This run uses the IHP SG13G2 PDK with a modified .lib file. The gates' delay, capacitance and power values were changed, so the results differ from those of the original IHP SG13G2. The other PDK files (.lef, .gds, wire RC) are unchanged.

## src/rtl/loop_mix_pwm.sv

```systemverilog
// Loop-bank mixer: sums one frame of bank samples plus live input, saturates to 16 bits,
// and renders the latest mix as a single-bit PWM stream for the audio amplifier.
module loop_mix_pwm #(
  parameter int          NBANK = 8,
  parameter logic [15:0] MID   = 16'h8000,
  parameter int          PWM_W = 11
) (
  input  logic             clk_100MHz,
  input  logic             rst,
  input  logic             data_ready,
  input  logic [15:0]      mem_dq_o,
  input  logic [2:0]       bank,
  input  logic [NBANK-1:0] active,
  input  logic [15:0]      live_in,
  input  logic             audio_en,
  output logic [15:0]      mix_out,
  output logic             mix_valid,
  output logic [7:0]       seq_err_cnt,
  output logic             AUD_PWM,
  output logic             AUD_SD
);

  localparam logic [2:0]       LAST_BANK = 3'(NBANK - 1);
  localparam logic [PWM_W-1:0] PCNT_MAX  = '1;
  localparam logic [PWM_W-1:0] DUTY_RST  = {1'b1, {(PWM_W-1){1'b0}}};

  logic signed [19:0] acc_q, acc_d;
  logic [2:0]         exp_q, exp_d;
  logic [15:0]        mix_q, mix_d;
  logic               valid_q, valid_d;
  logic [7:0]         err_q, err_d;
  logic [PWM_W-1:0]   pcnt_q, duty_q;
  logic               pwm_q, sd_q;

  logic signed [16:0] bank_term, live_term;
  logic signed [19:0] sum;
  logic [15:0]        sat;

  // Offset-binary to signed: widen to 17 bits so the full 0..FFFF range subtracts cleanly.
  always_comb begin
    bank_term = '0;
    if (active[bank])
      bank_term = $signed({1'b0, mem_dq_o}) - $signed({1'b0, MID});
    live_term = $signed({1'b0, live_in}) - $signed({1'b0, MID});
    sum = acc_q + {{3{bank_term[16]}}, bank_term} + {{3{live_term[16]}}, live_term};
    if (sum > 20'sd32767)
      sat = 16'h7FFF;
    else if (sum < -20'sd32768)
      sat = 16'h8000;
    else
      sat = sum[15:0];
  end

  always_comb begin
    acc_d   = acc_q;
    exp_d   = exp_q;
    mix_d   = mix_q;
    valid_d = 1'b0;
    err_d   = err_q;
    if (data_ready) begin
      if (bank != exp_q) begin
        // Out-of-sequence beat: abandon the frame and resynchronise on bank 0.
        acc_d = '0;
        exp_d = '0;
        if (err_q != 8'hFF)
          err_d = err_q + 8'd1;
      end else if (exp_q == LAST_BANK) begin
        acc_d   = '0;
        exp_d   = '0;
        mix_d   = sat + MID;
        valid_d = 1'b1;
      end else begin
        acc_d = acc_q + {{3{bank_term[16]}}, bank_term};
        exp_d = exp_q + 3'd1;
      end
    end
  end

  always_ff @(posedge clk_100MHz) begin
    if (rst) begin
      acc_q   <= '0;
      exp_q   <= '0;
      mix_q   <= MID;
      valid_q <= 1'b0;
      err_q   <= '0;
    end else begin
      acc_q   <= acc_d;
      exp_q   <= exp_d;
      mix_q   <= mix_d;
      valid_q <= valid_d;
      err_q   <= err_d;
    end
  end

  // Duty reloads only at the period boundary from the registered mix, so a
  // simultaneous mix update is picked up one period later.
  always_ff @(posedge clk_100MHz) begin
    if (rst) begin
      pcnt_q <= '0;
      duty_q <= DUTY_RST;
      pwm_q  <= 1'b0;
      sd_q   <= 1'b0;
    end else begin
      pcnt_q <= pcnt_q + PWM_W'(1);
      if (pcnt_q == PCNT_MAX)
        duty_q <= mix_q[15 -: PWM_W];
      pwm_q  <= audio_en && (pcnt_q < duty_q);
      sd_q   <= audio_en;
    end
  end

  assign mix_out     = mix_q;
  assign mix_valid   = valid_q;
  assign seq_err_cnt = err_q;
  assign AUD_PWM     = pwm_q;
  assign AUD_SD      = sd_q;

endmodule

```

## config.mk

```make
export PLATFORM = ihp-sg13g2
export DESIGN_NAME = loop_mix_pwm
export DESIGN_NICKNAME = d
export VERILOG_FILES = /design/src/rtl/loop_mix_pwm.sv
export SDC_FILE = /design/constraint.sdc
export NUM_CORES = 1
export LEC_CHECK = 0
export BUFFER_PORTS_ARGS = -buffer_cell sg13g2_buf_2
export CAP_MARGIN = 40
export CORE_MARGIN = 22
export CORE_UTILIZATION = 60
export DETAILED_ROUTE_END_ITERATION = 6
export LIB_FILES = /design/modified/sg13g2_stdcell_typ_1p20V_25C.lib
export PLACE_DENSITY_LB_ADDON = 0.05
export SETUP_SLACK_MARGIN = 0.4
export SYNTH_ARGS = -nofsm -noshare
export SYNTH_HDL_FRONTEND = slang
export SYNTH_SLANG_ARGS = --single-unit
```

## constraint.sdc

```tcl
create_clock -name clk_100MHz -period 4.9 [get_ports clk_100MHz]
set_input_delay 0.245 -clock clk_100MHz [delete_from_list [all_inputs] [get_ports clk_100MHz]]
set_output_delay 0.245 -clock clk_100MHz [all_outputs]
set_load 0.01 [all_outputs]
```

## ihp-sg13g2_excerpts/config.mk

```make
# From ihp-sg13g2/config.mk (excerpt)
# A value set with ?= is a default, which the design's own settings replace.
export DONT_USE_CELLS += \
sg13g2_lgcp_1 \
sg13g2_sighold \
sg13g2_slgcp_1 \
sg13g2_dfrbp_2
export IO_PLACER_V ?= Metal2
export IO_PLACER_H ?= Metal3
export MIN_ROUTING_LAYER    ?= Metal2
export MAX_ROUTING_LAYER    ?= Metal5
```

## ihp-sg13g2_excerpts/tech.lef

```lef
# From ihp-sg13g2/lef/sg13g2_tech.lef (excerpt)
LAYER Metal1
  TYPE ROUTING ;
  DIRECTION HORIZONTAL ;
  PITCH 0.42 ;
  WIDTH 0.16 ;
END Metal1
LAYER Metal2
  TYPE ROUTING ;
  DIRECTION VERTICAL ;
  PITCH 0.48 ;
  WIDTH 0.20 ;
END Metal2
LAYER Metal3
  TYPE ROUTING ;
  DIRECTION HORIZONTAL ;
  PITCH 0.42 ;
  WIDTH 0.20 ;
END Metal3
LAYER Metal4
  TYPE ROUTING ;
  DIRECTION VERTICAL ;
  PITCH 0.48 ;
  WIDTH 0.20 ;
END Metal4
LAYER Metal5
  TYPE ROUTING ;
  DIRECTION HORIZONTAL ;
  PITCH 0.42 ;
  WIDTH 0.20 ;
END Metal5
# From ihp-sg13g2/lef/sg13g2_stdcell.lef (excerpt)
SITE CoreSite
  CLASS CORE ;
  SIZE 0.48 BY 3.78 ;
END CoreSite
```

## ihp-sg13g2_excerpts/setRC.tcl

```tcl
# From ihp-sg13g2/setRC.tcl (excerpt)
# kohm/um and pF/um, for estimates until the routed wires are extracted.
set_layer_rc -layer Metal2 -resistance 2.53519E-03 -capacitance 1.69121E-04
set_layer_rc -layer Metal3 -resistance 1.54329E-03 -capacitance 1.82832E-04
set_layer_rc -layer Metal4 -resistance 6.31424E-04 -capacitance 1.66454E-04
set_layer_rc -layer Metal5 -resistance 6.84051E-04 -capacitance 8.57431E-05
set_wire_rc -signal -resistance 2.07259E-03 -capacitance 1.73072E-04
set_wire_rc -clock -resistance 2.48603E-03 -capacitance 1.44812E-04
```

## ihp-sg13g2_excerpts/modified/cells.lib

```liberty
/* modified .lib (not the original values) */
/* Excerpt of the modified library that the flow read. Cells: for some kinds of gate, the type with
   the most total area after synthesis of the first run. It also covers part of the worst setup path
   after synthesis of the first run. Some of that path's arcs have their delay table, with only the
   index points near the path's slews and loads. The other tables are samples, cut to their first
   index points. Other cells, attributes and tables are omitted. */
/* /design/modified/sg13g2_stdcell_typ_1p20V_25C.lib (modified) */
library (sg13g2_stdcell_typ_1p20V_25C) {
  delay_model : table_lookup;
  capacitive_load_unit (1,pf);
  leakage_power_unit : "1pW";
  time_unit : "1ns";
  voltage_unit : "1V";
  nom_voltage : 1.2;
  power_lut_template (POWER_7x7ds1) {
    variable_1 : input_transition_time;
    variable_2 : total_output_net_capacitance;
  }
  lu_table_template (TIMING_DELAY_7x7ds1) {
    variable_1 : input_net_transition;
    variable_2 : total_output_net_capacitance;
  }
  power_lut_template (passive_POWER_7x1ds1) {
    variable_1 : input_transition_time;
  }
  cell (sg13g2_a21oi_1) {
    area : 9.072;
    cell_leakage_power : 65.2519;
    pin (Y) {
      direction : "output";
      function : "!((A1*A2)+B1)";
      max_capacitance : 0.3;
    }
    pin (A1) {
      direction : "input";
      capacitance : 0.00298378;
      rise_capacitance : 0.00295606;
      fall_capacitance : 0.0030115;
    }
    pin (A2) {
      direction : "input";
      capacitance : 0.003019;
      rise_capacitance : 0.00306486;
      fall_capacitance : 0.00297313;
    }
    pin (B1) {
      direction : "input";
      capacitance : 0.00284951;
      rise_capacitance : 0.00291931;
      fall_capacitance : 0.00277971;
    }
  }
  cell (sg13g2_a21oi_2) {
    area : 14.5152;
    pin (Y) {
      direction : "output";
      function : "!((A1*A2)+B1)";
      max_capacitance : 0.6;
      timing () {
        related_pin : "A2";
        timing_sense : negative_unate;
        timing_type : combinational;
        cell_rise (TIMING_DELAY_7x7ds1) {
          index_1 ("0.0186, 0.0966, 0.174");
          index_2 ("0.001, 0.0468");
          values ( \
            "0.0693537, 0.252583", \
            "0.106826, 0.297644", \
            "0.128568, 0.3355" \
          );
        }
      }
    }
    pin (A1) {
      direction : "input";
      capacitance : 0.00575491;
      rise_capacitance : 0.00570053;
      fall_capacitance : 0.00580928;
    }
    pin (A2) {
      direction : "input";
      capacitance : 0.00601948;
      rise_capacitance : 0.00610965;
      fall_capacitance : 0.00592931;
    }
    pin (B1) {
      direction : "input";
      capacitance : 0.00558371;
      rise_capacitance : 0.00572383;
      fall_capacitance : 0.00544357;
    }
  }
  cell (sg13g2_and2_1) {
    area : 9.072;
    cell_leakage_power : 74.3094;
    pin (X) {
      direction : "output";
      function : "(A*B)";
      max_capacitance : 0.3;
      timing () {
        related_pin : "B";
        timing_sense : positive_unate;
        timing_type : combinational;
        cell_rise (TIMING_DELAY_7x7ds1) {
          index_1 ("0.0186, 0.0966");
          index_2 ("0.001, 0.0234");
          values ( \
            "0.0843286, 0.166251", \
            "0.121121, 0.203983" \
          );
        }
      }
    }
    pin (A) {
      direction : "input";
      capacitance : 0.0020849;
      rise_capacitance : 0.00208638;
      fall_capacitance : 0.00208341;
    }
    pin (B) {
      direction : "input";
      capacitance : 0.00207962;
      rise_capacitance : 0.00212339;
      fall_capacitance : 0.00203585;
    }
  }
  cell (sg13g2_buf_1) {
    area : 7.2576;
    cell_leakage_power : 73.9124;
    pin (X) {
      direction : "output";
      function : "A";
      max_capacitance : 0.3;
    }
    pin (A) {
      direction : "input";
      capacitance : 0.00151647;
      rise_capacitance : 0.00153613;
      fall_capacitance : 0.00149681;
    }
  }
  cell (sg13g2_buf_8) {
    area : 23.5872;
    pin (X) {
      direction : "output";
      function : "A";
      max_capacitance : 2.4;
      timing () {
        related_pin : "A";
        timing_sense : positive_unate;
        timing_type : combinational;
        cell_rise (TIMING_DELAY_7x7ds1) {
          index_1 ("0.0186, 0.0966, 0.174, 0.3294");
          index_2 ("0.001, 0.1872, 0.312");
          values ( \
            "0.0446963, 0.102969, 0.138062", \
            "0.0749428, 0.134156, 0.16913", \
            "0.0946208, 0.155405, 0.190304", \
            "0.123075, 0.18743, 0.222046" \
          );
        }
      }
    }
    pin (A) {
      direction : "input";
      capacitance : 0.00573907;
      rise_capacitance : 0.00583493;
      fall_capacitance : 0.00564322;
    }
  }
  cell (sg13g2_dfrbpq_1) {
    area : 48.9888;
    cell_leakage_power : 352.256;
    pin (Q) {
      direction : "output";
      function : "IQ";
      max_capacitance : 0.3;
      timing () {
        related_pin : "CLK";
        timing_sense : non_unate;
        timing_type : rising_edge;
        cell_rise (TIMING_DELAY_7x7ds1) {
          index_1 ("0.0186, 0.0966");
          index_2 ("0.001, 0.0234, 0.039");
          values ( \
            "0.156312, 0.221556, 0.264872", \
            "0.193883, 0.259702, 0.303134" \
          );
        }
      }
    }
    pin (CLK) {
      direction : "input";
      capacitance : 0.00224344;
      rise_capacitance : 0.00240517;
      fall_capacitance : 0.00205475;
      internal_power () {
        rise_power (passive_POWER_7x1ds1) {
          index_1 ("0.0186, 0.0966");
          values ( \
            "0.00916884, 0.00884821" \
          );
        }
      }
    }
    pin (D) {
      direction : "input";
      capacitance : 0.00114989;
      rise_capacitance : 0.00114172;
      fall_capacitance : 0.00115807;
    }
    pin (RESET_B) {
      direction : "input";
      capacitance : 0.00412019;
      rise_capacitance : 0.00412824;
      fall_capacitance : 0.00411349;
    }
    ff (IQ,IQN) {
      clear : "RESET_B'";
      clocked_on : "CLK";
      next_state : "D";
    }
  }
  cell (sg13g2_inv_1) {
    area : 5.4432;
    cell_leakage_power : 27.0914;
    pin (Y) {
      direction : "output";
      function : "!(A)";
      max_capacitance : 0.3;
      timing () {
        related_pin : "A";
        timing_sense : negative_unate;
        timing_type : combinational;
        cell_rise (TIMING_DELAY_7x7ds1) {
          index_1 ("0.0186, 0.0966, 0.174");
          index_2 ("0.001, 0.0234, 0.039");
          values ( \
            "0.0281736, 0.116309, 0.175548", \
            "0.0545718, 0.174509, 0.236109", \
            "0.0677592, 0.220611, 0.289395" \
          );
        }
      }
    }
    pin (A) {
      direction : "input";
      capacitance : 0.00186384;
      rise_capacitance : 0.00189748;
      fall_capacitance : 0.00183021;
    }
  }
  cell (sg13g2_mux2_1) {
    area : 18.144;
    cell_leakage_power : 160.12;
    pin (X) {
      direction : "output";
      function : "(!S*A0)+(S*A1)";
      max_capacitance : 0.3;
      timing () {
        related_pin : "A0";
        timing_sense : positive_unate;
        timing_type : combinational;
        cell_rise (TIMING_DELAY_7x7ds1) {
          index_1 ("0.0186, 0.0966");
          index_2 ("0.001, 0.0234");
          values ( \
            "0.0676534, 0.128128", \
            "0.0980647, 0.158824" \
          );
        }
      }
    }
    pin (A0) {
      direction : "input";
      capacitance : 0.00278055;
      rise_capacitance : 0.00282301;
      fall_capacitance : 0.00273808;
    }
    pin (A1) {
      direction : "input";
      capacitance : 0.00288461;
      rise_capacitance : 0.0029269;
      fall_capacitance : 0.00284232;
    }
    pin (S) {
      direction : "input";
      capacitance : 0.00505031;
      rise_capacitance : 0.00509659;
      fall_capacitance : 0.00500403;
    }
  }
  cell (sg13g2_nand2_1) {
    area : 7.2576;
    cell_leakage_power : 31.6858;
    pin (Y) {
      direction : "output";
      function : "!(A*B)";
      max_capacitance : 0.3;
      internal_power () {
        related_pin : "B";
        rise_power (POWER_7x7ds1) {
          index_1 ("0.0186, 0.0966, 0.174");
          index_2 ("0.001, 0.0234, 0.039");
          values ( \
            "0.0012468, 0.0013411, 0.00132532", \
            "0.00114929, 0.00125409, 0.00125741", \
            "0.00122365, 0.00121467, 0.00123839" \
          );
        }
      }
    }
    pin (A) {
      direction : "input";
      capacitance : 0.00225103;
      rise_capacitance : 0.00228356;
      fall_capacitance : 0.00221849;
    }
    pin (B) {
      direction : "input";
      capacitance : 0.00232293;
      rise_capacitance : 0.0024149;
      fall_capacitance : 0.00223096;
    }
  }
  cell (sg13g2_nand4_1) {
    area : 10.8864;
    pin (Y) {
      direction : "output";
      function : "!(A*B*C*D)";
      max_capacitance : 0.3;
      timing () {
        related_pin : "D";
        timing_sense : negative_unate;
        timing_type : combinational;
        cell_fall (TIMING_DELAY_7x7ds1) {
          index_1 ("0.0186, 0.0966, 0.174, 0.3294");
          index_2 ("0.001, 0.0234");
          values ( \
            "0.0779789, 0.245237", \
            "0.102266, 0.272586", \
            "0.11891, 0.29463", \
            "0.143341, 0.332774" \
          );
        }
      }
    }
    pin (A) {
      direction : "input";
      capacitance : 0.0022394;
      rise_capacitance : 0.00226393;
      fall_capacitance : 0.00221487;
    }
    pin (B) {
      direction : "input";
      capacitance : 0.00234807;
      rise_capacitance : 0.00242344;
      fall_capacitance : 0.00227268;
    }
    pin (C) {
      direction : "input";
      capacitance : 0.00236267;
      rise_capacitance : 0.00244797;
      fall_capacitance : 0.00227738;
    }
    pin (D) {
      direction : "input";
      capacitance : 0.00233949;
      rise_capacitance : 0.00243459;
      fall_capacitance : 0.00224439;
    }
  }
  cell (sg13g2_nor2_1) {
    area : 7.2576;
    cell_leakage_power : 38.1448;
    pin (Y) {
      direction : "output";
      function : "!(A+B)";
      max_capacitance : 0.3;
      internal_power () {
        related_pin : "B";
        rise_power (POWER_7x7ds1) {
          index_1 ("0.0186, 0.0966, 0.174");
          index_2 ("0.001, 0.0234, 0.039");
          values ( \
            "0.00135263, 0.00160562, 0.00160714", \
            "0.00130212, 0.00145224, 0.00147375", \
            "0.00139542, 0.00143885, 0.00145038" \
          );
        }
      }
    }
    pin (A) {
      direction : "input";
      capacitance : 0.00243254;
      rise_capacitance : 0.00240974;
      fall_capacitance : 0.00245534;
    }
    pin (B) {
      direction : "input";
      capacitance : 0.00233525;
      rise_capacitance : 0.00239422;
      fall_capacitance : 0.00227627;
    }
  }
  cell (sg13g2_nor2_2) {
    area : 10.8864;
    pin (Y) {
      direction : "output";
      function : "!(A+B)";
      max_capacitance : 0.3;
      timing () {
        related_pin : "A";
        timing_sense : negative_unate;
        timing_type : combinational;
        cell_rise (TIMING_DELAY_7x7ds1) {
          index_1 ("0.0966, 0.174");
          index_2 ("0.001, 0.0234");
          values ( \
            "0.0727646, 0.158802", \
            "0.0865249, 0.186447" \
          );
        }
      }
    }
    pin (A) {
      direction : "input";
      capacitance : 0.00464266;
      rise_capacitance : 0.00460608;
      fall_capacitance : 0.00467923;
    }
    pin (B) {
      direction : "input";
      capacitance : 0.00448346;
      rise_capacitance : 0.0046009;
      fall_capacitance : 0.00436601;
    }
  }
  cell (sg13g2_o21ai_1) {
    area : 9.072;
    cell_leakage_power : 100.046;
    pin (Y) {
      direction : "output";
      function : "!((A1+A2)*B1)";
      max_capacitance : 0.3;
      timing () {
        related_pin : "A1";
        timing_sense : negative_unate;
        timing_type : combinational;
        cell_fall (TIMING_DELAY_7x7ds1) {
          index_1 ("0.0186, 0.0966");
          index_2 ("0.001, 0.0234, 0.039");
          values ( \
            "0.0532941, 0.162592, 0.23701", \
            "0.084194, 0.203038, 0.277995" \
          );
        }
      }
    }
    pin (A1) {
      direction : "input";
      capacitance : 0.0032704;
      rise_capacitance : 0.00336025;
      fall_capacitance : 0.00318055;
    }
    pin (A2) {
      direction : "input";
      capacitance : 0.00324038;
      rise_capacitance : 0.00342171;
      fall_capacitance : 0.00305905;
    }
    pin (B1) {
      direction : "input";
      capacitance : 0.00311334;
      rise_capacitance : 0.00320063;
      fall_capacitance : 0.00302605;
    }
  }
  cell (sg13g2_or2_1) {
    area : 9.072;
    cell_leakage_power : 73.5328;
    pin (X) {
      direction : "output";
      function : "(A+B)";
      max_capacitance : 0.3;
    }
    pin (A) {
      direction : "input";
      capacitance : 0.00234531;
      rise_capacitance : 0.00233634;
      fall_capacitance : 0.00235428;
    }
    pin (B) {
      direction : "input";
      capacitance : 0.00218226;
      rise_capacitance : 0.00223151;
      fall_capacitance : 0.00213301;
    }
  }
  cell (sg13g2_or3_2) {
    area : 14.5152;
    pin (X) {
      direction : "output";
      function : "(A+B+C)";
      max_capacitance : 0.6;
      timing () {
        related_pin : "C";
        timing_sense : positive_unate;
        timing_type : combinational;
        cell_rise (TIMING_DELAY_7x7ds1) {
          index_1 ("0.0186, 0.0966, 0.174");
          index_2 ("0.001, 0.0468, 0.078");
          values ( \
            "0.0622584, 0.129996, 0.170901", \
            "0.100535, 0.169347, 0.210349", \
            "0.126222, 0.197414, 0.238407" \
          );
        }
      }
    }
    pin (A) {
      direction : "input";
      capacitance : 0.00245641;
      rise_capacitance : 0.00246428;
      fall_capacitance : 0.00244852;
    }
    pin (B) {
      direction : "input";
      capacitance : 0.00239546;
      rise_capacitance : 0.00242851;
      fall_capacitance : 0.00236241;
    }
    pin (C) {
      direction : "input";
      capacitance : 0.00227687;
      rise_capacitance : 0.00237025;
      fall_capacitance : 0.0021835;
    }
  }
  cell (sg13g2_tiehi) {
    area : 7.2576;
    cell_leakage_power : 20.9038;
    pin (L_HI) {
      direction : "output";
      function : "1";
    }
  }
  cell (sg13g2_xnor2_1) {
    area : 14.5152;
    cell_leakage_power : 128.546;
    pin (Y) {
      direction : "output";
      function : "!(A^B)";
      max_capacitance : 0.3;
      timing () {
        related_pin : "A";
        timing_sense : non_unate;
        timing_type : combinational;
        cell_rise (TIMING_DELAY_7x7ds1) {
          index_1 ("0.0186, 0.0966");
          index_2 ("0.001, 0.0234, 0.039");
          values ( \
            "0.0592917, 0.203192, 0.301218", \
            "0.0893122, 0.238255, 0.336678" \
          );
        }
      }
    }
    pin (A) {
      direction : "input";
      capacitance : 0.00477852;
      rise_capacitance : 0.00480673;
      fall_capacitance : 0.00475031;
    }
    pin (B) {
      direction : "input";
      capacitance : 0.00432506;
      rise_capacitance : 0.00434317;
      fall_capacitance : 0.00430696;
    }
  }
}
```

The following results are with the modified .lib, not the original.
== The excerpt's cells in the synthesized netlist of the first run ==
Instances and area
  dfrbpq_1: count 72, total area 3527.2 um^2
  nand2_1: count 106, total area 769.3 um^2
  nor2_1: count 92, total area 667.7 um^2
  xnor2_1: count 45, total area 653.2 um^2
  a21oi_1: count 71, total area 644.1 um^2
  o21ai_1: count 68, total area 616.9 um^2
  buf_1: count 79, total area 573.4 um^2
  inv_1: count 55, total area 299.4 um^2
  nand4_1: count 26, total area 283.0 um^2
  mux2_1: count 15, total area 272.2 um^2
  and2_1: count 28, total area 254.0 um^2
  or2_1: count 17, total area 154.2 um^2
  buf_8: count 6, total area 141.5 um^2
  a21oi_2: count 4, total area 58.1 um^2
  nor2_2: count 2, total area 21.8 um^2
  or3_2: count 1, total area 14.5 um^2
  tiehi: count 1, total area 7.3 um^2
  other types (22): count 257, total area 2987.1 um^2
  all cells: count 945, total area 11944.8 um^2

== Worst setup path after synthesis of the first run, arc by arc ==
No wires, ideal clock.
Launch
  path type: input-to-reg
  arrival at the input port: 0.2450 ns
Arc by arc
  buf_16: timing arc A -> X, transitions fall -> fall, input slew 0.0000 ns, load 0.0207 pF, cell delay 0.0462 ns, arrival at the output 0.2912 ns
  a22oi_1: timing arc A2 -> Y, transitions fall -> rise, input slew 0.0154 ns, load 0.0092 pF, cell delay 0.1470 ns, arrival at the output 0.4382 ns
  or3_2: timing arc C -> X, transitions rise -> rise, input slew 0.1579 ns, load 0.0052 pF, cell delay 0.1273 ns, arrival at the output 0.5655 ns
  and2_1: timing arc B -> X, transitions rise -> rise, input slew 0.0293 ns, load 0.0058 pF, cell delay 0.1071 ns, arrival at the output 0.6726 ns
  buf_8: timing arc A -> X, transitions rise -> rise, input slew 0.0478 ns, load 0.0130 pF, cell delay 0.0598 ns, arrival at the output 0.7324 ns
  a221oi_1: timing arc A2 -> Y, transitions rise -> fall, input slew 0.0172 ns, load 0.0029 pF, cell delay 0.0860 ns, arrival at the output 0.8183 ns
  a221oi_1: timing arc A2 -> Y, transitions fall -> rise, input slew 0.0905 ns, load 0.0098 pF, cell delay 0.3072 ns, arrival at the output 1.1255 ns
  a21o_1: timing arc A2 -> X, transitions rise -> rise, input slew 0.2613 ns, load 0.0055 pF, cell delay 0.2412 ns, arrival at the output 1.3666 ns
  a22oi_1: timing arc B2 -> Y, transitions rise -> fall, input slew 0.0574 ns, load 0.0056 pF, cell delay 0.0929 ns, arrival at the output 1.4595 ns
  o21ai_1: timing arc A1 -> Y, transitions fall -> rise, input slew 0.1007 ns, load 0.0111 pF, cell delay 0.1942 ns, arrival at the output 1.6537 ns
  a221oi_1: timing arc A1 -> Y, transitions rise -> fall, input slew 0.1702 ns, load 0.0078 pF, cell delay 0.1998 ns, arrival at the output 1.8535 ns
  o21ai_1: timing arc A2 -> Y, transitions fall -> rise, input slew 0.1585 ns, load 0.0140 pF, cell delay 0.2368 ns, arrival at the output 2.0902 ns
  a221oi_1: timing arc C1 -> Y, transitions rise -> fall, input slew 0.2127 ns, load 0.0088 pF, cell delay 0.1418 ns, arrival at the output 2.2320 ns
  o21ai_1: timing arc A1 -> Y, transitions fall -> rise, input slew 0.1607 ns, load 0.0045 pF, cell delay 0.1578 ns, arrival at the output 2.3898 ns
  nand4_1: timing arc D -> Y, transitions rise -> fall, input slew 0.1079 ns, load 0.0110 pF, cell delay 0.1814 ns, arrival at the output 2.5712 ns
  nor2_2: timing arc A -> Y, transitions fall -> rise, input slew 0.1535 ns, load 0.0160 pF, cell delay 0.1472 ns, arrival at the output 2.7184 ns
  a21oi_2: timing arc A1 -> Y, transitions rise -> fall, input slew 0.1108 ns, load 0.0059 pF, cell delay 0.1078 ns, arrival at the output 2.8262 ns
  a21oi_2: timing arc A2 -> Y, transitions fall -> rise, input slew 0.0716 ns, load 0.0226 pF, cell delay 0.1838 ns, arrival at the output 3.0100 ns
  buf_8: timing arc A -> X, transitions rise -> rise, input slew 0.1656 ns, load 0.0336 pF, cell delay 0.1031 ns, arrival at the output 3.1132 ns
  o21ai_1: timing arc A1 -> Y, transitions rise -> fall, input slew 0.0294 ns, load 0.0012 pF, cell delay 0.0583 ns, arrival at the output 3.1715 ns
End of the path
  data arrival time: 3.1715 ns
  required time: 4.7775 ns
  setup slack: 1.6060 ns

The following results are with the modified .lib, not the original.
==> summary.md, run 1 <==
| Metric | Value |
|---|---|
| Status | finished, violations left |
| Failing checks | max-fanout violations |
| CP arrival | 4.09 ns |
| Routability cong. | 0.497 |
| Post-synthesis cell count | 945 |
| CP max FO | 8 |
| WL Metal4 | 734 um |
| Fillers | 1038 |
| Worst-Skew Late Latency | 0.19 ns |
| Ys flop type | dfrbpq_1 |
| Nets | 1104 |
| Htree depth | 4 |
| Die X-Extent | 185 um |
| CTS tree | done |
| GRT Util Overall | 0.0896 |
| Fin util | 0.679 |
| Row cnt | 37 |
| Setup CP Type | flip-flop to flip-flop |
| Synthesized cell area | 11900 sq um |
| Final Cell Area | 13400 sq um |
| CTS Buf Count | 17 |
| Drt drc | 0 |
| Post-route setup slack | 0.866 ns |
| CP required | 4.96 ns |
| Critical Path, Cell by Cell | buf_1 -> or2_2 -> a221oi_1 -> a21o_1 -> a221oi_1 -> buf_2 -> o21ai_1 -> nand4_1 -> buf_1 -> a21oi_1 -> a22oi_1 -> mux2_1 -> nor3_1 -> xnor2_1 -> and3_1 -> and4_1 -> a21oi_2 -> a21oi_2 -> buf_1 -> o21ai_1 |
| Sink Count | 72 |
| Sequential fraction of the synthesis area | 0.295 |
| Via density | 5.99 |
| DP Wirelength | 17.9 mm |
| Dpl ws | 0.629 ns |
| Worst path max stage delay | 0.34 ns |
| Pwr Total | 1.43 mW |
| First-pass DRT Iterations | 5 |
| DIE AREA | 34300 sq um |
| Wire length on Metal2 | 11.9 mm |
| Final setup fails | 0 |
| Ant. Diodes | 0 |
| Worst setup EP type | flip-flop |
| Share of layout cells above drive strength 1 | 0.105 |
| CTS clock-pin slew for the worst setup and hold paths | 0.02 ns |
| Max Cap Viol | 0 |
| Cell mode on critical path | buf_1 |
| Port bufs | 73 |
| Initial antenna violation count | 0 |
| Sequential cell area | 3530 sq um |
| Routed Antenna Nets | 0 |
| FF+latch count, synth | 72 |
| Worst VDD drop | 0.00174 V |
| Total routed wirelength | 22.6 mm |
| Placed cell area | 12500 sq um |
| CP Launch Type | flip-flop |
| Synth unique cells | 39 |
| Setup TNS | 0 ns |
| Pins over their fanout limit | 1 |
| Iteration-0 DRC Markers | 421 |
| Leakage | 207 nW |
| Grt total ovfl | 0 |
| First-pass GRT wire length | 36.8 mm |
| Avg Cell Area, Syn | 12.6 sq um |
| PD cells | 107 nW/um^2 |
| Pin count of the biggest net entering global routing | 17 |
| Vias in the first global route | 6153 |
| Worst Max-Slew Pin Slew | 0.313 ns |
| Slew Limit Fails | 0 |
| Final period util | 0.823 |
| Multi-input logic area | 7070 sq um |
| CTS max path bufs | 2 |
| I/O pin count | 74 |
| FMAX | 248 MHz |
| Critical path's slowest cell | a21o_1 |
| Tapcell Cnt | 0 |
| Syn. warnings | 1 |
| RSZ-0062 raised after global routing | no |
| CTS root buf | buf_8 |
| Routed WL per cell | 21.2 um |
| Starting Density | 0.607 |
| Tmin final | 4.03 ns |
| Area grow syn2layout | 11.8% |
| Core Region | 19700 sq um |
| DR vias | 6366 |
| Clock Skew | 0.00775 ns |
| Die Ht | 185 um |
| Final hold vios | 0 |
| WL Metal3 | 9.96 mm |
| Hold crit path type | primary input to flip-flop |
| Slew HR | 0.875 |
-- cells by family after synthesis --
family | synth area share
AO/OA/AOI/OAI | 0.184
multiplexers | 0.0260
AND/OR/NAND/NOR | 0.302
buffers and inverters | 0.112
XOR/XNOR | 0.0802
flip-flops | 0.295
other | 0.000608
-- timing repair --
| item | in CTS | in global routing |
|---|---|---|
| hold buffers | 0 | 0 |
| endpoints found under the setup margin | 0 | 16 |
| gates resized for setup | 0 | 0 |
| setup buffers | 0 | 5 |
-- registers in the layout (all words and copies together), names as in the netlist --
name,count
mix_valid,1
mix_out,16
duty_q,11
pcnt_q,11
AUD_PWM,1
AUD_SD,1
seq_err_cnt,8
acc_q,20
exp_q,3
-- placed cells by master, fill, tap and decap left out, types with 2 or more instances in the layout --
cell type  synthesis  final
nand2_1          106    106
a221oi_1          17     17
nor2_1            92     92
xnor2_1           45     45
a22oi_1           31     31
buf_2              9     76
and4_1             7      7
buf_4              9      8
a21oi_2            4      4
or3_1              4      4
buf_16             2     16
nand4_1           26     26
and2_1            28     28
nor2_2             2      2
nor4_1             9      9
mux2_1            15     15
a21o_1            22     22
nand2b_1          19     19
nor3_1            36     36
nand3_1           36     36
or4_1              5      5
or2_1             17     17
dfrbpq_1          72     72
or2_2              2      2
tiehi              1     72
buf_1             79     52
nor2b_1            9      9
inv_1             55     55
nand3b_1           8      8
a21oi_1           71     71
and3_1             7      7
o21ai_1           68     68
xor2_1            21     21
-- cell type report --
class | instances | share of cell area
multi-input combinational | 710 | 0.529
sequential | 72 | 0.264
timing repair buffer | 128 | 0.0798
clock buffer | 25 | 0.0648
tie | 72 | 0.0391
inverter | 56 | 0.0229
-- path summary, 6_finish.rpt --
check               from    endpoint  cells after the start  slack (ns)
max reg2reg     acc_q[1]  mix_out[6]                     20        0.87
max             acc_q[1]  mix_out[6]                     20        0.87
min             audio_en      AUD_SD                      2        0.24
min reg2reg  mix_out[14]   duty_q[9]                      2        0.31
-- report_power, final --
group	total, mW	internal (mW)	switching (mW)
combinational	0.202	0.0770	0.125
clock	0.558	0.385	0.173
sequential	0.671	0.667	0.00396
-- per-stage QoR --
step | std cells | hold slack, ns
floorplan | 1016 | 0.287
global placement | 1033 | 0.298
detailed placement | 1033 | 0.303
CTS | 1058 | 0.227
global route | 1063 | 0.229
finish | 1063 | 0.241
-- layer usage --
layer	GRT usage	share of wire	vias to the layer above
Metal1	-	-	3402
Metal2	0.225	0.53	2800
Metal3	0.143	0.44	162
Metal4	0	0.033	2
Metal5	0	0.00022	-
-- cells in the mapped netlist (all sizes together), types with 19 or more instances --
| cell | n | share of area |
|---|---|---|
| inv | 56 | 0.026 |
| or2 | 19 | 0.015 |
| a21oi | 75 | 0.059 |
| a22oi | 31 | 0.028 |
| xnor2 | 45 | 0.055 |
| dfrbpq | 72 | 0.30 |
| o21ai | 68 | 0.052 |
| nand2 | 106 | 0.064 |
| nand4 | 26 | 0.024 |
| nand3 | 36 | 0.027 |
| nand2b | 19 | 0.014 |
| a21o | 23 | 0.025 |
| buf | 105 | 0.085 |
| nor3 | 36 | 0.027 |
| xor2 | 21 | 0.026 |
| and2 | 28 | 0.021 |
| nor2 | 94 | 0.058 |
-- critical path, delay by kind of cell (launching register included) --
| family | cells | cell delay, ns |
|---|---|---|
| AND/OR/NAND/NOR | 5 | 1.14 |
| XOR/XNOR | 1 | 0.20 |
| multiplexers | 1 | 0.13 |
| flip-flops | 1 | 0.17 |
| AO/OA/AOI/OAI | 9 | 1.74 |
| buffers and inverters | 4 | 0.55 |
(Power assumes the default switching activity.)
==> run 2, diff against run 1 <==
clock period = 4 ns   (was 4.9 ns; I/O delays follow)
The following results are with the modified .lib, not the original.
==> run 2 against run 1 <==
The run still ends with max-fanout violations unresolved. Non-clock buffer count increased by 48. Via count grew 3.6%. Clock skew is 0.0029 ns lower. Global-route usage up 0.061 points. Fmax up 18%. Largest cell class unchanged. Count of clock-buffer cells in the layout stayed put. Hold slack worse by 0.056 ns. Sequential cell count unchanged. Combinational power increased by 31%. Final cell count is 4.5% higher. Setup slack lost 0.28 ns. Sequential power up 23%.
==> summary.md, run 2 (synthesized netlist as in run 1, its figures left out) <==
| Metric | Value |
|---|---|
| Status | finished, violations left |
| Failing checks | max-fanout violations |
| Via density | 5.93 (-0.91%) |
| Tapcell Cnt | 0 (unchanged) |
| Fillers | 1046 (+0.77%) |
| Commonest non-fill, non-tap cells in the layout | nand2_1 (106), nor2_1 (92), buf_2 (88), buf_1 (88), tiehi (72) |
| Vias in the first global route | 6264 (+1.8%) |
| Final Cell Area | 13800 sq um (+3.1%) |
| Die X-Extent | 185 um (unchanged) |
| Slew Limit Fails | 0 (unchanged) |
| Area grow syn2layout | 15.3% |
| CP max FO | 8 (unchanged) |
| FF-to-FF Start | acc_q[1] |
| Pins over their fanout limit | 1 (unchanged) |
| WL Metal4 | 737 um (+0.41%) |
| WL Metal3 | 10.1 mm (+1.1%) |
| CTS Hold Bufs | 0 (unchanged) |
| Clock Skew | 0.00484 ns (-0.00291 ns) |
| Hold path startpoint | audio_en |
| Routed WL per cell | 21.2 um (-0.27%) |
| Final hold vios | 0 (unchanged) |
| R2r endpoint | mix_out[3] |
| DP Wirelength | 18.0 mm (+0.27%) |
| DIE AREA | 34300 sq um (unchanged) |
| Worst-Skew Late Latency | 0.19 ns (about the same) |
| Max Used Layer | Metal5 |
| Routability cong. | 0.491 (-1.2%) |
| CP arrival | 3.47 ns (-0.62 ns) |
| Wire length on Metal2 | 12.7 mm (+7.0%) |
| CTS root buf | buf_8 |
| Initial antenna violation count | 0 (unchanged) |
| Routed Antenna Nets | 0 (unchanged) |
| Worst Max-Slew Pin Slew | 0.279 ns (-0.0338 ns) |
| Final setup fails | 0 (unchanged) |
| Fin util | 0.700 (+0.0211) |
| Reg-to-reg slack, setup | 0.58 ns (-0.28 ns) |
| Ant. Diodes | 0 (unchanged) |
| Hold EP | AUD_SD |
| Most common cell after layout, fill and taps aside | nand2_1 |
| Starting Density | 0.607 (unchanged) |
| First-pass DRT Iterations | 4 (-1) |
| CTS Buf Count | 17 (unchanged) |
| Worst R2R Path Depth | 25 (+25%) |
| Biggest register | acc_q |
| Htree depth | 4 (unchanged) |
| FMAX | 293 MHz (+18%) |
| Core Region | 19700 sq um (unchanged) |
| Placed cell area | 12600 sq um (+0.77%) |
| CTS clock-pin slew for the worst setup and hold paths | 0.02 ns (about the same) |
| Max reg flops | 20 (unchanged) |
| Worst hold path stage count | 2 (unchanged) |
| Port bufs | 73 (unchanged) |
| Final period util | 0.854 (+0.0310) |
| CP required | 4.05 ns (-0.91 ns) |
| Hold crit path type | primary input to flip-flop |
| First-pass GRT wire length | 36.7 mm (-0.26%) |
| Worst setup EP type | flip-flop |
| Die Ht | 185 um (unchanged) |
| Setup TNS | 0 ns (unchanged) |
| Worst VDD drop | 0.00351 V (+100%) |
| CTS tree | done |
| RSZ-0062 raised after global routing | no |
| CTS max path bufs | 2 (unchanged) |
| Setup CP Type | flip-flop to flip-flop |
| Nets | 1152 (+4.3%) |
| Pin count of the biggest net entering global routing | 17 (unchanged) |
| Drt drc | 0 (unchanged) |
| GRT Util Overall | 0.0902 (+0.000609) |
| CP Launch Type | flip-flop |
| Tmin final | 3.42 ns (-0.617 ns) |
| Row cnt | 37 (unchanged) |
| Total routed wirelength | 23.5 mm (+4.2%) |
| DR vias | 6593 (+3.6%) |
| Grt total ovfl | 0 (unchanged) |
| PD cells | 128 nW/um^2 (+19%) |
| Iteration-0 DRC Markers | 434 (+3.1%) |
| Max Cap Viol | 0 (unchanged) |
| DP Cell Count | 1046 (+1.3%) |
| Post-Layout Cell Count | 1111 (+4.5%) |
| I/O pin count | 74 (unchanged) |
| Slew HR | 0.889 (+0.0135) |
| Sink Count | 72 (unchanged) |
| Leakage | 200 nW (-3.1%) |
| Share of layout cells above drive strength 1 | 0.122 (+0.0161) |
## run 2: layout make-up
class / count / area (sq um) / share of cell area
Clock buffer: 25 / 865 / 0.0628
Inverter: 56 / 307 / 0.0223
Multi-Input combinational cell: 710 / 7120 / 0.517
Sequential cell: 72 / 3530 / 0.256
Tie cell: 72 / 523 / 0.0379
Timing Repair Buffer: 176 / 1440 / 0.104
## run 2: where the power goes
part           switching [mW]  internal, mW
Combinational           0.161         0.104
Clock                   0.205         0.471
Sequential            0.00495         0.817
## run 2: routing by layer
| layer | vias up | track usage |
|---|---|---|
| Metal5 | - | 0 |
| Metal1 | 3507 | - |
| Metal2 | 2918 | 0.229 |
| Metal4 | 2 | 0.000532 |
| Metal3 | 166 | 0.141 |
## run 2: per-stage QoR
step / power [mW] / worst slack [ns] / hold WS (ns)
after floorplan: 1.02 / 0.751 / 0.287
after global placement: 1.07 / 0.325 / 0.293
after detailed placement: 1.07 / 0.209 / 0.304
after CTS: 1.76 / 0.403 / 0.172
after global routing: 1.83 / 0.336 / 0.167
final: 1.76 / 0.583 / 0.184
## run 2: how the worst max path moves through the flow
stage,endpoint,from
after floorplan,mix_out[10],mem_dq_o[1]
after global placement,mix_out[0],mem_dq_o[0]
after detailed placement,mix_out[3],mem_dq_o[0]
after CTS,mix_out[3],acc_q[1]
after global routing,mix_out[3],acc_q[1]
final,mix_out[3],acc_q[1]
## run 2: worst max-delay path, cell delays in order (launching register included)
cell and delay (ns):
dfrbpq_1 0.20, buf_2 0.10, a22oi_1 0.10, buf_2 0.09, o21ai_1 0.14, buf_2 0.11, a21oi_1 0.11, nor3_2 0.16
xor2_1 0.22, a21o_1 0.22, a22oi_1 0.12, o21ai_1 0.18, a221oi_1 0.16, buf_2 0.09, o21ai_1 0.09, buf_1 0.10
a221oi_1 0.06, buf_2 0.10, o21ai_1 0.14, nand4_1 0.12, buf_2 0.08, nor2_2 0.10, a21o_2 0.14, a21oi_2 0.10
buf_2 0.11, o21ai_1 0.12
## run 2: what timing repair did
item | 4_1_cts | 5_1_grt
gates cloned | 0 | 0
setup endpoints to repair | 15 | 16
setup buffers | 9 | 31
pin swaps | 8 | 26
resized for setup | 1 | 14
==> run 3, diff against run 2 <==
MAX_ROUTING_LAYER = Metal4   (was default)
RECOVER_POWER = 25   (was default)
The following results are with the modified .lib, not the original.
==> run 3 against run 2 <==
The run still ends with max-fanout violations unresolved. Utilization is 0.14 points lower. Final area is 0.20% lower. Wire length rose by 0.14%. Via count is 0.46% higher. Sequential power barely moved. Non-clock buffer count stayed put. Global-route usage increased by 3.5 points. Clock skew barely moved. Combinational power is essentially flat. First-iteration DRC count decreased by 7.8%. Critical path type unchanged.
==> summary.md, run 3 (synthesized netlist as in run 1, its figures left out) <==
| Metric | Value |
|---|---|
| Status | finished, violations left |
| Failing checks | max-fanout violations |
| Ant. Diodes | 0 (unchanged) |
| Worst-Skew Late Latency | 0.19 ns (about the same) |
| Row cnt | 37 (unchanged) |
| Via density | 5.96 (+0.46%) |
| WL Metal4 | 770 um (+4.5%) |
| Leakage | 199 nW (-0.52%) |
| FMAX | 294 MHz (+0.59%) |
| PD cells | 128 nW/um^2 (+0.22%) |
| Switching Fraction | 0.210 (about the same) |
| Biggest register | acc_q |
| First-pass DRT Iterations | 5 (+1) |
| Routability cong. | 0.606 (+23%) |
| Setup TNS | 0 ns (unchanged) |
| Htree depth | 4 (unchanged) |
| CTS Buf Count | 17 (unchanged) |
| DP Wirelength | 18.0 mm (unchanged) |
| Port bufs | 73 (unchanged) |
| Grt total ovfl | 0 (unchanged) |
| CTS max path bufs | 2 (unchanged) |
| Final period util | 0.849 (-0.00500) |
| Core Region | 19700 sq um (unchanged) |
| Slew HR | 0.889 (about the same) |
| Routed WL per cell | 21.2 um (+0.14%) |
| Final hold vios | 0 (unchanged) |
| First-pass GRT wire length | 36.8 mm (+0.29%) |
| Tapcell Cnt | 0 (unchanged) |
| Tmin final | 3.40 ns (-0.0200 ns) |
| Starting Density | 0.607 (unchanged) |
| Die X-Extent | 185 um (unchanged) |
| Hold_ws | 0.184 ns (-0.000196 ns) |
| Commonest non-fill, non-tap cells in the layout | buf_1 (109), nand2_1 (106), nor2_1 (92), tiehi (72), dfrbpq_1 (71) |
| Max Used Layer | Metal4 |
| Worst hold path stage count | 2 (unchanged) |
| Worst Max-Slew Pin Slew | 0.279 ns (+0.000143 ns) |
| CTS Hold Bufs | 0 (unchanged) |
| Most common cell after layout, fill and taps aside | buf_1 |
| Vias in the first global route | 6304 (+0.64%) |
| Pwr Total | 1.76 mW (about the same) |
| Combinational share of power | 0.150 (about the same) |
| DR vias | 6623 (+0.46%) |
| GRT Util Overall | 0.126 (+0.0354) |
| Hold path startpoint | audio_en |
| P_int | 1.39 mW (about the same) |
| DIE AREA | 34300 sq um (unchanged) |
| CTS clock-pin slew for the worst setup and hold paths | 0.02 ns (about the same) |
| Worst VDD drop | 0.00351 V (about the same) |
| Pins over their fanout limit | 1 (unchanged) |
| WL Metal3 | 10.2 mm (+1.2%) |
| CTS root buf | buf_8 |
| Wire length on Metal2 | 12.6 mm (-0.77%) |
| CTS tree | done |
| Fillers | 1058 (+1.1%) |
| Sink Count | 72 (unchanged) |
| RSZ-0062 raised after global routing | no |
| I/O pin count | 74 (unchanged) |
| CP Launch Type | flip-flop |
| Hold crit path type | primary input to flip-flop |
| Switching pwr | 0.371 mW (+0.11%) |
| Initial antenna violation count | 0 (unchanged) |
| Worst R2R Path Depth | 25 (unchanged) |
| Clock Skew | 0.00516 ns (+0.000323 ns) |
| Worst setup EP type | flip-flop |
| Max Cap Viol | 0 (unchanged) |
| Die Ht | 185 um (unchanged) |
| Routed Antenna Nets | 0 (unchanged) |
| Clk pwr share | 0.383 (about the same) |
| Iteration-0 DRC Markers | 400 (-7.8%) |
| Share of layout cells above drive strength 1 | 0.103 (-0.0189) |
| Hold EP | AUD_SD |
| CP arrival | 3.46 ns (about the same) |
| Final setup fails | 0 (unchanged) |
| CP required | 4.06 ns (about the same) |
| R2r endpoint | mix_out[3] |
| CP max FO | 8 (unchanged) |
| Fin util | 0.699 (-0.00138) |
| Reg-to-reg slack, setup | 0.60 ns (+0.02 ns) |
| Setup CP Type | flip-flop to flip-flop |
| FF-to-FF Start | acc_q[1] |
| Part of the power in registers | 0.466 (about the same) |
| Slew Limit Fails | 0 (unchanged) |
| Nets | 1152 (unchanged) |
| Drt drc | 0 (unchanged) |
| Area grow syn2layout | 15.1% |
| Max reg flops | 20 (unchanged) |
| Pin count of the biggest net entering global routing | 17 (unchanged) |
| Total routed wirelength | 23.6 mm (+0.14%) |
==> run 3: power by group through the flow <==
stage	clock (mW)	combinational [mW]	sequential, mW
final	0.676	0.265	0.822
after global routing	0.716	0.295	0.823
after CTS	0.687	0.249	0.822
after detailed placement	0	0.245	0.827
after global placement	0	0.244	0.827
after floorplan	0	0.195	0.824
==> run 3: what timing repair did <==
item	CTS	global route
setup buffers	9	31
endpoints found under the setup margin	15	16
pin swaps	8	26
resized for setup	1	16
gates cloned	0	0
==> run 3: critical path, cell delays in order, from the launching register on <==
cell and delay, ns:
dfrbpq_1 0.20, buf_2 0.10, a22oi_1 0.12, buf_1 0.08, or3_2 0.16, and2_2 0.12, a221oi_1 0.21, a221oi_1 0.16
buf_2 0.10, a21o_1 0.17, a22oi_1 0.16, o21ai_1 0.14, a221oi_1 0.23, buf_2 0.10, o21ai_1 0.06, buf_1 0.09
a221oi_1 0.11, buf_2 0.10, o21ai_1 0.10, nand4_1 0.06, buf_1 0.07, nor2_2 0.06, a21o_2 0.20, a21oi_2 0.13
buf_4 0.12, o21ai_1 0.08
==> run 3: worst max-delay path by stage <==
stage                      from     endpoint  slack, ns  cells past startpoint
finish                 acc_q[1]   mix_out[3]       0.60                     25
global route           acc_q[1]  mix_out[12]       0.36                     26
CTS                    acc_q[1]   mix_out[3]       0.40                     21
detailed placement  mem_dq_o[0]   mix_out[3]       0.21                     20
global placement    mem_dq_o[0]   mix_out[0]       0.33                     20
floorplan           mem_dq_o[1]  mix_out[10]       0.75                     20
==> run 3: layout make-up <==
cell class	instances	area, sq um	area share
clock buffers	25	865	0.0629
tie cells	72	523	0.0380
repair buffers	176	1400	0.102
inverters	56	307	0.0223
multi-input cells	710	7120	0.518
flip-flops and latches	72	3530	0.257
==> run 3: metal layers <==
| metal | track usage | vias up |
|---|---|---|
| Metal1 | - | 3510 |
| Metal2 | 0.231 | 2946 |
| Metal3 | 0.141 | 167 |
| Metal4 | 0.000532 | 0 |
| Metal5 | - | - |
==> run 3: stage by stage <==
step,cell area (sq um),setup slack (ns),instances
after global routing,13700,0.359,1111
after floorplan,12500,0.751,1016
after global placement,12600,0.325,1046
after CTS,13500,0.403,1080
after detailed placement,12600,0.209,1046
final,13700,0.603,1111
